<file path="src/rtl/de0_uart_rx.sv">
`timescale 1ns/1ps
// -----------------------------------------------------------------------------
// de0_uart_rx
//   8N1 serial receiver for the DE0 board UART pin. It deserialises frames,
//   buffers the received bytes in a FIFO and exposes them to the CPU through a
//   two-register Wishbone slave.
//
// Parameters
//   BAUD_DIV  wb_clk_i cycles per serial bit (4..65535)
//   FIFO_AW   FIFO address width; depth = 2**FIFO_AW bytes
//
// Ports
//   wb_clk_i   system clock
//   wb_rst_i   asynchronous reset, active-high
//   wb_adr_i   register select: 0 = data (read pops FIFO), 1 = status
//   wb_dat_i   write data; status bits [2] and [3] are write-1-to-clear
//   wb_dat_o   read data, valid while wb_ack_o=1, otherwise 00
//   wb_we_i    1 = write cycle
//   wb_stb_i   cycle request
//   wb_ack_o   one-cycle acknowledge
//   uart_rxd   asynchronous serial input, idle high
//   rx_irq     high while the FIFO holds data (registered)
//
// Handshake: a request is accepted in the cycle where wb_stb_i=1 and
// wb_ack_o=0; the acknowledge and read data are registered on the next edge
// and last exactly one cycle. Holding wb_stb_i high therefore yields one
// accepted request every second cycle.
//
// Status register: {4'b0, ovr, fe, full, ~empty}
// -----------------------------------------------------------------------------
module de0_uart_rx #(
    parameter int BAUD_DIV = 868,
    parameter int FIFO_AW  = 4
) (
    input  logic       wb_clk_i,
    input  logic       wb_rst_i,
    input  logic       wb_adr_i,
    input  logic [7:0] wb_dat_i,
    output logic [7:0] wb_dat_o,
    input  logic       wb_we_i,
    input  logic       wb_stb_i,
    output logic       wb_ack_o,
    input  logic       uart_rxd,
    output logic       rx_irq
);

    localparam int DEPTH = 1 << FIFO_AW;

    localparam logic [1:0] S_IDLE  = 2'd0;
    localparam logic [1:0] S_START = 2'd1;
    localparam logic [1:0] S_DATA  = 2'd2;
    localparam logic [1:0] S_STOP  = 2'd3;

    localparam logic [15:0] HALF_BIT = 16'(BAUD_DIV / 2 - 1);
    localparam logic [15:0] FULL_BIT = 16'(BAUD_DIV - 1);

    // Receiver state
    logic             rx_meta;
    logic             rxs;
    logic [1:0]       state;
    logic [15:0]      cnt;
    logic [2:0]       idx;
    logic [7:0]       shift;

    // FIFO state
    logic [FIFO_AW:0] wr_ptr;
    logic [FIFO_AW:0] rd_ptr;
    logic [7:0]       mem [DEPTH];
    logic             empty;
    logic             full;

    // Flags and bus-side decode
    logic             fe;
    logic             ovr;
    logic             bit_tick;
    logic             push_req;
    logic             frame_err;
    logic             wb_start;
    logic             rd_pop;
    logic             push_ok;
    logic             overrun;
    logic             clr_fe;
    logic             clr_ovr;
    logic [7:0]       rd_data;
    logic             unused_dat_bits;

    assign empty = (wr_ptr == rd_ptr);
    assign full  = (wr_ptr[FIFO_AW] != rd_ptr[FIFO_AW]) &&
                   (wr_ptr[FIFO_AW-1:0] == rd_ptr[FIFO_AW-1:0]);

    assign bit_tick  = (cnt == 16'd0);
    assign push_req  = (state == S_STOP) && bit_tick && rxs;
    assign frame_err = (state == S_STOP) && bit_tick && !rxs;

    assign wb_start = wb_stb_i & ~wb_ack_o;
    assign rd_pop   = wb_start & ~wb_we_i & ~wb_adr_i & ~empty;
    // A pop in the same cycle frees a slot, so a push into a full FIFO is kept.
    assign push_ok  = push_req & (~full | rd_pop);
    assign overrun  = push_req & full & ~rd_pop;
    assign clr_fe   = wb_start & wb_we_i & wb_adr_i & wb_dat_i[2];
    assign clr_ovr  = wb_start & wb_we_i & wb_adr_i & wb_dat_i[3];

    assign unused_dat_bits = ^{wb_dat_i[7:4], wb_dat_i[1:0]};

    // 2-FF synchroniser; resets to idle-high so no false start after reset.
    always_ff @(posedge wb_clk_i or posedge wb_rst_i) begin
        if (wb_rst_i) begin
            rx_meta <= 1'b1;
            rxs     <= 1'b1;
        end else begin
            rx_meta <= uart_rxd;
            rxs     <= rx_meta;
        end
    end

    // Frame FSM: the start bit is timed to its centre, every later bit is
    // sampled one full bit period after the previous sample.
    always_ff @(posedge wb_clk_i or posedge wb_rst_i) begin
        if (wb_rst_i) begin
            state <= S_IDLE;
            cnt   <= 16'd0;
            idx   <= 3'd0;
            shift <= 8'h00;
        end else begin
            case (state)
                S_IDLE: begin
                    if (!rxs) begin
                        state <= S_START;
                        cnt   <= HALF_BIT;
                    end
                end
                S_START: begin
                    if (!bit_tick) begin
                        cnt <= cnt - 16'd1;
                    end else if (rxs) begin
                        state <= S_IDLE;
                    end else begin
                        state <= S_DATA;
                        cnt   <= FULL_BIT;
                        idx   <= 3'd0;
                    end
                end
                S_DATA: begin
                    if (!bit_tick) begin
                        cnt <= cnt - 16'd1;
                    end else begin
                        shift[idx] <= rxs;
                        cnt        <= FULL_BIT;
                        if (idx == 3'd7) begin
                            state <= S_STOP;
                        end else begin
                            idx <= idx + 3'd1;
                        end
                    end
                end
                default: begin // S_STOP
                    if (!bit_tick) begin
                        cnt <= cnt - 16'd1;
                    end else begin
                        // Back to IDLE at the stop-bit centre so a start edge
                        // arriving in the second half of the stop bit is caught.
                        state <= S_IDLE;
                        cnt   <= 16'd0;
                    end
                end
            endcase
        end
    end

    // FIFO storage carries no reset; only the pointers define its contents.
    always_ff @(posedge wb_clk_i) begin
        if (push_ok) begin
            mem[wr_ptr[FIFO_AW-1:0]] <= shift;
        end
    end

    always_ff @(posedge wb_clk_i or posedge wb_rst_i) begin
        if (wb_rst_i) begin
            wr_ptr <= '0;
            rd_ptr <= '0;
        end else begin
            if (push_ok) wr_ptr <= wr_ptr + 1'b1;
            if (rd_pop)  rd_ptr <= rd_ptr + 1'b1;
        end
    end

    // Sticky error flags; a new error outranks a simultaneous clear.
    always_ff @(posedge wb_clk_i or posedge wb_rst_i) begin
        if (wb_rst_i) begin
            fe  <= 1'b0;
            ovr <= 1'b0;
        end else begin
            if (frame_err)   fe <= 1'b1;
            else if (clr_fe) fe <= 1'b0;
            if (overrun)      ovr <= 1'b1;
            else if (clr_ovr) ovr <= 1'b0;
        end
    end

    always_comb begin
        rd_data = 8'h00;
        if (wb_adr_i) begin
            rd_data = {4'b0000, ovr, fe, full, ~empty};
        end else if (!empty) begin
            rd_data = mem[rd_ptr[FIFO_AW-1:0]];
        end
    end

    always_ff @(posedge wb_clk_i or posedge wb_rst_i) begin
        if (wb_rst_i) begin
            wb_ack_o <= 1'b0;
            wb_dat_o <= 8'h00;
            rx_irq   <= 1'b0;
        end else begin
            wb_ack_o <= wb_start;
            wb_dat_o <= (wb_start && !wb_we_i) ? rd_data : 8'h00;
            rx_irq   <= ~empty;
        end
    end

endmodule

</file>
<file path="config.mk">
export PLATFORM = ihp-sg13g2
export DESIGN_NAME = de0_uart_rx
export DESIGN_NICKNAME = d
export VERILOG_FILES = /design/src/rtl/de0_uart_rx.sv
export SDC_FILE = /design/constraint.sdc
export NUM_CORES = 1
export LEC_CHECK = 0
export BUFFER_PORTS_ARGS = -buffer_cell sg13g2_buf_2
export CAP_MARGIN = 20
export CORE_MARGIN = 25
export CORE_UTILIZATION = 56
export CTS_BUF_LIST = sg13g2_buf_8
export DETAILED_ROUTE_END_ITERATION = 10
export PLACE_DENSITY = 0.91
export SLEW_MARGIN = 20
export SYNTH_ARGS = -nofsm -noshare
export SYNTH_HDL_FRONTEND = slang
export SYNTH_SLANG_ARGS = --single-unit
</file>
<file path="constraint.sdc">
create_clock -name wb_clk_i -period 1.6 [get_ports wb_clk_i]
set_clock_uncertainty 0.15 [all_clocks]
set_input_delay 0.08 -clock wb_clk_i [delete_from_list [all_inputs] [get_ports wb_clk_i]]
set_output_delay 0.08 -clock wb_clk_i [all_outputs]
set_load 0.005 [all_outputs]
</file>
; Word-level counts from Yosys, hierarchy flattened
; Memories as Yosys holds them, arrays and structs flattened.
; Index checks and enable logic that the tools add are counted.
; Widths: inputs -> output; s select.
[classes]
n_eq_ne = 14
n_reduce_logical = 18
n_lt_le_gt_ge = 2
mux = 30
addsub = 4
bitwise_logic = 18
[op_table]
columns = operator, n
row1 = $mux 16, 5
row2 = $pmux 16 s3, 1
row3 = $mux 8, 3
row4 = $logic_not 16->1, 1
row5 = $sub 16x1->16 const B, 1
row6 = $mux 2, 6
row7 = $mux 3, 4
row8 = $ne 2x2->1 const B, 6
row9 = $and 1x1->1, 11
row10 = $add 5x1->5 const B, 2
row11 = $reduce_and 5->1, 2
row12 = $bwmux 8, 1
row13 = $reduce_bool 2->1, 4
row14 = $mux 1, 7
row15 = $logic_and 1x1->1, 6
row16 = $not 1->1, 6
row17 = $pmux 2 s3, 1
row18 = $pmux 3 s2, 1
row19 = $eq 5x5->1, 1
row20 = $eq 2x2->1 const B, 2
row21 = $eq 4x4->1, 1
row22 = $lt 3x4->1 const B, 1
row23 = $reduce_and 2->1, 2
row24 = $add 3x1->3 const B, 1
row25 = other kinds (9), 10
[totals]
ram_bits = 128
wordCells = 100
ff_bits = 53
memories = 1
inputBits = 14
out_inout_bits = 10
[mem_list]
columns = memory, words, width, rd, rd_clocked_by_memory_dff, wr, line_no
row1 = mem, 16, 8, 1, 0, 1, 68  ; logic [7:0] mem [DEPTH];

; Logic depth before layout (Yosys ltp)
; Gate-level depths: netlist (run 1).
[depth]
word_depth = 9
mapped_depth = 10
mapped_depth_nobuf = 5

; Worst setup path after synthesis (run 1)
; No wires, ideal clock.
[synth_timing]
path_kind = register to register
from = register cnt[0]
to = memory mem[14][2]
required_ns = 1.328
path_slack_ns = -0.058
path_stages_with_launch = 10
synth_period_minus_slack_ns = 1.658
n_path_buf = 4
arrival_time_ns = 1.386
setup_time_ns = 0.122
cell_sequence = dfrbpq_1 > buf_16 > nor4_2 > and4_1 > buf_8 > nand2_2 > buf_8 > nor4_2 > buf_8 > mux2_1
[synth_between]
elab_chain_cells = 6
[synth_lines]
columns = element, line_no
row1 = "start, declared", 61  ; logic [15:0] cnt;
row2 = "start signal, assigned", 134  ; cnt <= cnt - 16'd1;
row3 = "start signal, assigned", 145  ; cnt <= cnt - 16'd1;
row4 = "start signal, assigned", 158  ; cnt <= cnt - 16'd1;
row5 = $logic_not 16->1, 91  ; assign bit_tick = (cnt == 16'd0);
row6 = $logic_and 1x1->1 (2 in series), 92  ; assign push_req = (state == S_STOP) && bit_tick && rxs;
row7 = $and 1x1->1, 98  ; assign push_ok = push_req & (~full | rd_pop);
row8 = $mux 1, 172  ; if (push_ok) begin
row9 = $mux 1 (not written as such), 173  ; mem[wr_ptr[FIFO_AW-1:0]] <= shift;
row10 = "end, declared", 68
; Every way passes these cells.

; Worst setup path after layout (run 1)
[layout_timing]
from = register cnt[0]
to = memory mem[1][3]
; Same word-level chain as after synthesis.

==> results.yml, run 1 <==
critical_path:
  path_delay_family: "simple AND/OR/NAND/NOR gates"
  crit_slowest_cell: "and4_1"
  ff2ff_path_depth: 7
  crit_end: "mem[1][3]$_DFFE_PP_"
  crit_arrival_ps: 1730
  required_ps: 1630
  critPathLaunchType: "flop"
  worstSetupPathType: "flop to flop"
  critPathMaxStageDelay_ps: 260
  r2r_start: "cnt[0]$_DFFE_PP0P_"
  crit_buf_inv: 2
  worst-path-stages: 7
  r2r_end: "mem[1][3]$_DFFE_PP_"
  r2r_setup_slack_ps: -100
  crit_path_start: "cnt[0]$_DFFE_PP0P_"
  cp_max_fo: 8
  endpoint_kind: "flop"
  cp_cell_sequence: "nor4_2 > and4_1 > buf_1 > and2_2 > nand4_1 > buf_4 > mux2_1"
floorplan:
  die_y_um: 220.2
  io_pins: 24
  core_area_mm2: 0.02818
  taps: 0
  dieArea_mm2: 0.04847
  start_util_pct: 57.54
  num_rows: 44
  die_w_um: 220.2
synthesis:
  ys_types: 34
  synth_seq_cells: 181
  ys_warn_count: 1
  yosysSeqAreaShare_pct: 54.68
  synth_cells: 693
  avgSynthCellArea_um2: 23.40
  ys.flop_type: "dfrbpq_1"
  netlist_area_mm2: 0.01622
route:
  vias_per_cell: 6.691
  first_pass_iters: 5
  vias: 6290
  drtAntennaViolNets: 0
  drt-total-wl_um: 30400
  route.detailed.drc: 0
  wl_per_cell_um: 32.34
  drtIter0Drc: 597
placed_design:
  gp_congestion: 0.4670
  pre_cts_slack_ps: -18.90
  dp_hpwl_um: 19410
  post_dp_cell_area_mm2: 0.01741
  port_buffers: 17
cts:
  cts_tree: "done"
  clock_latency_ps: 310
  clk_pin_slew_worst_paths_ps: 30
  clk_path_buf_depth: 3
  ctsHtreeMaxLevel: 5
  root_buffer: "buf_8"
  cts_num_sinks: 181
  cts_buffers: 49
layout:
  drive_gt1_share_pct: 13.72
  diodes: 0
  final_cell_area_mm2: 0.01900
  postLayoutCoreUtil_pct: 67.43
  num-nets-final: 945
  syn_to_final_growth_pct: 17.19
sta:
  maxSlewViolCount: 0
  tightest_slew_ps: 333.0
  period_share_pct: 106.4
  fin_crit_ps: 1702
  slew_headroom_pct: 86.72
  timing.final.ws_setup_ps: -102.1
  rsz0062_at_grt: "yes"
  hold_viol: 0
  max_freq_mhz: 587.5
  finalSetupViolCount: 119
  drv_fanout: 1
power_and_ir_drop:
  powerDensity_mw_per_mm2: 651.6
  vdd_ir_drop_max_v: 0.007458
  leakage_nw: 729.3
min_path:
  hold_class: "flop to flop"
run_status:
  violations: "max-fanout violations, negative setup slack"
  status: "complete, but fails checks"
run:
  maxCapViolCount: 0
global_routing:
  grt_max_degree: 17
  track_usage_pct: 8.020
  grt-ovfl-total: 0
  grt_pass1_wl_um: 44170
  grt_antenna_before_repair: 0
  grt_pass1_vias: 6180
==> stage by stage <==
stage                     power, mW  hold WS (ps)  setup TNS [ps]  std cells
final                         12.38         47.66           -4227        940
after global routing          12.72         56.31          -11530        940
after CTS                     12.29         46.27               0        931
after detailed placement      8.715         37.91          -105.0        860
after global placement        8.670         33.88               0        860
after floorplan               8.421        -19.16          -121.5        820
==> cell usage after synthesis, drive strengths merged (8+ instances only) <==
master	n	area (µm²)
xnor2	10	145.2
a21o	9	114.3
nor2b	12	108.9
dfrbpq	181	8867
nand2	25	185.1
a21oi	16	145.2
mux4	36	1372
o21ai	27	244.9
nor4	22	348.4
nand3	17	154.2
nor2	20	145.2
nor3	24	232.2
mux2	143	2595
nand2b	8	72.58
buf	79	856.4
inv	18	97.98
nand4	13	141.5
==> logic make-up (layout without fill, tap and decap cells) <==
| family | count (synthesis) | after routing | share of synthesized area (%) |
|---|---|---|---|
| AOI/OAI and AO/OA | 55 | 55 | 3.311 |
| xor gates and xnor gates | 16 | 16 | 1.432 |
| buffers and inverters | 97 | 217 | 5.886 |
| DFF | 181 | 181 | 54.68 |
| muxes | 179 | 179 | 24.46 |
| other | 1 | 128 | 0.04476 |
| and+or+nand+nor | 164 | 164 | 10.18 |
==> layer usage <==
| metal | vias to the layer above | wire length (µm) | GRT usage (%) |
|---|---|---|---|
| Metal1 | 3033 | - | - |
| Metal2 | 2939 | 16650 | 21.52 |
| Metal3 | 310 | 11330 | 11.09 |
| Metal4 | 8 | 2373 | 0.7101 |
| Metal5 | - | 51 | 0 |
==> cell usage in the layout (no fill, tap or decap), types with 16 or more instances in the layout <==
master	n
dfrbpq_1	178
mux2_1	143
tiehi	128
buf_1	74
buf_8	62
mux4_1	36
buf_2	32
inv_1	29
o21ai_1	27
nand2_1	23
nor3_1	20
nor2_1	19
nand3_1	17
a21oi_1	16
==> registers in the layout (all words and copies together), names as in the netlist <==
signal	cells
cnt	16
fe	1
idx	3
mem	128
ovr	1
rd_ptr	5
rx_irq	1
rx_meta	1
rxs	1
shift	8
state	2
wb_ack_o	1
wb_dat_o	8
wr_ptr	5
==> where the power goes <==
group | internal [mW] | switching (mW)
sequential | 6.44 | 0.123
combinational | 1.33 | 0.886
clock | 2.26 | 1.33
==> repair_timing <==
action	CTS	global route
resized for setup	3	22
hold endpoints to repair	9	0
setup buffers	1	9
hold buffers	10	0
pin swaps	1	12
endpoints found under the setup margin	33	147
==> area by class of cell <==
class                   instances  area, µm²
fillers                      1119       9179
flip-flops and latches        181       8872
multi-input cells             414       6445
repair buffers                139       1442
clock buffers                  49       1156
tie cells                     128      929.0
inverters                      18      97.98
clock inverters                11      59.88
==> worst min path at each step <==
stage / start / endpoint / slack, ps / cells past startpoint
floorplan: uart_rxd / rx_meta$_DFF_PP1_ / -20 / 1
global placement: rx_meta$_DFF_PP1_ / rxs$_DFF_PP1_ / 30 / 0
detailed placement: rx_meta$_DFF_PP1_ / rxs$_DFF_PP1_ / 40 / 0
CTS: rx_meta$_DFF_PP1_ / rxs$_DFF_PP1_ / 50 / 0
global route: rx_meta$_DFF_PP1_ / rxs$_DFF_PP1_ / 60 / 0
finish: rx_meta$_DFF_PP1_ / rxs$_DFF_PP1_ / 50 / 0
(Power assumes the default switching activity.)
==> run 2, diff against run 1 <==
--- a/config.mk
+++ b/config.mk
@@ -12,6 +12,7 @@
 export CTS_BUF_LIST = sg13g2_buf_8
 export DETAILED_ROUTE_END_ITERATION = 10
 export PLACE_DENSITY = 0.91
+export RECOVER_POWER = 50
 export SLEW_MARGIN = 20
 export SYNTH_ARGS = -nofsm -noshare
 export SYNTH_HDL_FRONTEND = slang
==> results.yml, run 2 (synthesized netlist as in run 1, its figures left out) <==
power_and_ir_drop:
  leakage_nw: 728.8
  powerDensity_mw_per_mm2: 652.4
  vdd_ir_drop_max_v: 0.007461
route:
  vias: 6241
  route.detailed.drc: 0
  wl_per_cell_um: 32.31
  first_pass_iters: 4
  drtAntennaViolNets: 0
  drt-total-wl_um: 30370
  vias_per_cell: 6.639
  drtIter0Drc: 533
global_routing:
  grt_most_used_layer: "Metal2"
  use_metal3_pct: 11.09
  grt-ovfl-total: 0
  grt_pass1_vias: 6180
  metal4_usage_pct: 0.7101
  grt_pass1_wl_um: 44170
  grt_max_degree: 17
  globalRoutemetal2Util_pct: 21.52
  track_usage_pct: 8.020
  grt_antenna_before_repair: 0
layout:
  largest_reg_flops: 128
  fin_cells: 940
  multi_input_area_mm2: 0.006445
  final_cell_area_mm2: 0.01898
  diodes: 0
  regArea_mm2: 0.008872
  syn_to_final_growth_pct: 17.06
  final_common_cell: "dfrbpq_1"
  filler_cell_count: 1125
  num-nets-final: 945
  postLayoutCoreUtil_pct: 67.36
  final_cell_mix: "178 x dfrbpq_1, 143 x mux2_1, 128 x tiehi"
  drive_gt1_share_pct: 12.55
critical_path:
  r2r_end: "mem[1][3]$_DFFE_PP_"
  crit_arrival_ps: 1720
  required_ps: 1630
  r2r_start: "cnt[0]$_DFFE_PP0P_"
  worstSetupPathType: "flop to flop"
  ff2ff_path_depth: 7
  critPathLaunchType: "flop"
  crit_end: "mem[1][3]$_DFFE_PP_"
  cp_max_fo: 8
  crit_path_start: "cnt[0]$_DFFE_PP0P_"
  r2r_setup_slack_ps: -100
  endpoint_kind: "flop"
sta:
  tightest_slew_ps: 330.1
  max_freq_mhz: 589.6
  drv_fanout: 1
  fin_crit_ps: 1696
  slew_headroom_pct: 86.84
  maxSlewViolCount: 0
  rsz0062_at_grt: "yes"
  finalSetupViolCount: 117
  hold_viol: 0
  timing.final.ws_setup_ps: -96.10
  period_share_pct: 106.0
run_status:
  status: "complete, but fails checks"
  violations: "max-fanout violations, negative setup slack"
cts:
  ctsHtreeMaxLevel: 5
  cts_buffers: 49
  clk_pin_slew_worst_paths_ps: 30
  clock_latency_ps: 300
  cts_tree: "done"
  clk_path_buf_depth: 3
  cts_num_sinks: 181
  root_buffer: "buf_8"
placed_design:
  placedCellCount: 860
  port_buffers: 17
  dp_hpwl_um: 19410
  gp_congestion: 0.4670
  post_dp_cell_area_mm2: 0.01741
min_path:
  hold_class: "flop to flop"
floorplan:
  die_w_um: 220.2
  num_rows: 44
  die_y_um: 220.2
  start_util_pct: 57.54
  io_pins: 24
  dieArea_mm2: 0.04847
  taps: 0
  core_area_mm2: 0.02818
run:
  maxCapViolCount: 0
[run 2: layout make-up]
cell class              count  share of cell area (%)
tie cells                 128                   4.894
inverters                  18                  0.5162
repair buffers            139                   7.494
clock inverters            11                  0.3154
clock buffers              49                   6.089
flip-flops and latches    181                   46.74
multi-input cells         414                   33.95
[run 2: through the flow]
| step | power (mW) | hold WS, ps | TNS (ps) | worst slack (ps) |
|---|---|---|---|---|
| CTS | 12.29 | 46.27 | 0 | 7.978 |
| finish | 12.38 | 47.32 | -4005 | -96.10 |
| global route | 12.72 | 56.31 | -11530 | -152.0 |
| global placement | 8.670 | 33.88 | 0 | 6.867 |
| floorplan | 8.421 | -19.16 | -121.5 | -7.750 |
| detailed placement | 8.715 | 37.91 | -105.0 | -18.90 |
[run 2: worst min-delay path by stage]
stage | start | end | slack, ps | depth (start not counted)
2_1_floorplan | uart_rxd | rx_meta$_DFF_PP1_ | -20 | 1
3_3_place_gp | rx_meta$_DFF_PP1_ | rxs$_DFF_PP1_ | 30 | 0
3_5_place_dp | rx_meta$_DFF_PP1_ | rxs$_DFF_PP1_ | 40 | 0
4_1_cts | rx_meta$_DFF_PP1_ | rxs$_DFF_PP1_ | 50 | 0
5_1_grt | rx_meta$_DFF_PP1_ | rxs$_DFF_PP1_ | 60 | 0
6_report | rx_meta$_DFF_PP1_ | rxs$_DFF_PP1_ | 50 | 0
[run 2: report_power, final]
group / switching (mW) / internal, mW
clock network: 1.34 / 2.26
registers: 0.122 / 6.44
logic: 0.889 / 1.33
[run 2: critical path, cell delays in order (launching register included)]
cell and delay, ps:
dfrbpq_2 180, nor4_2 190, and4_1 250, buf_1 110
and2_2 160, nand4_1 180, buf_4 180, mux2_1 160
[run 2: metal layers]
| layer | vias up | wire, µm |
|---|---|---|
| Metal5 | - | 30 |
| Metal1 | 3031 | - |
| Metal2 | 2921 | 16640 |
| Metal3 | 283 | 11390 |
| Metal4 | 6 | 2308 |
[run 2: what timing repair did]
item                       in CTS  in global routing
setup buffers                   1                  9
gates resized for setup         3                 22
setup endpoints to repair      33                147
hold endpoints to repair        9                  0
pin swaps                       1                 12
hold buffers                   10                  0
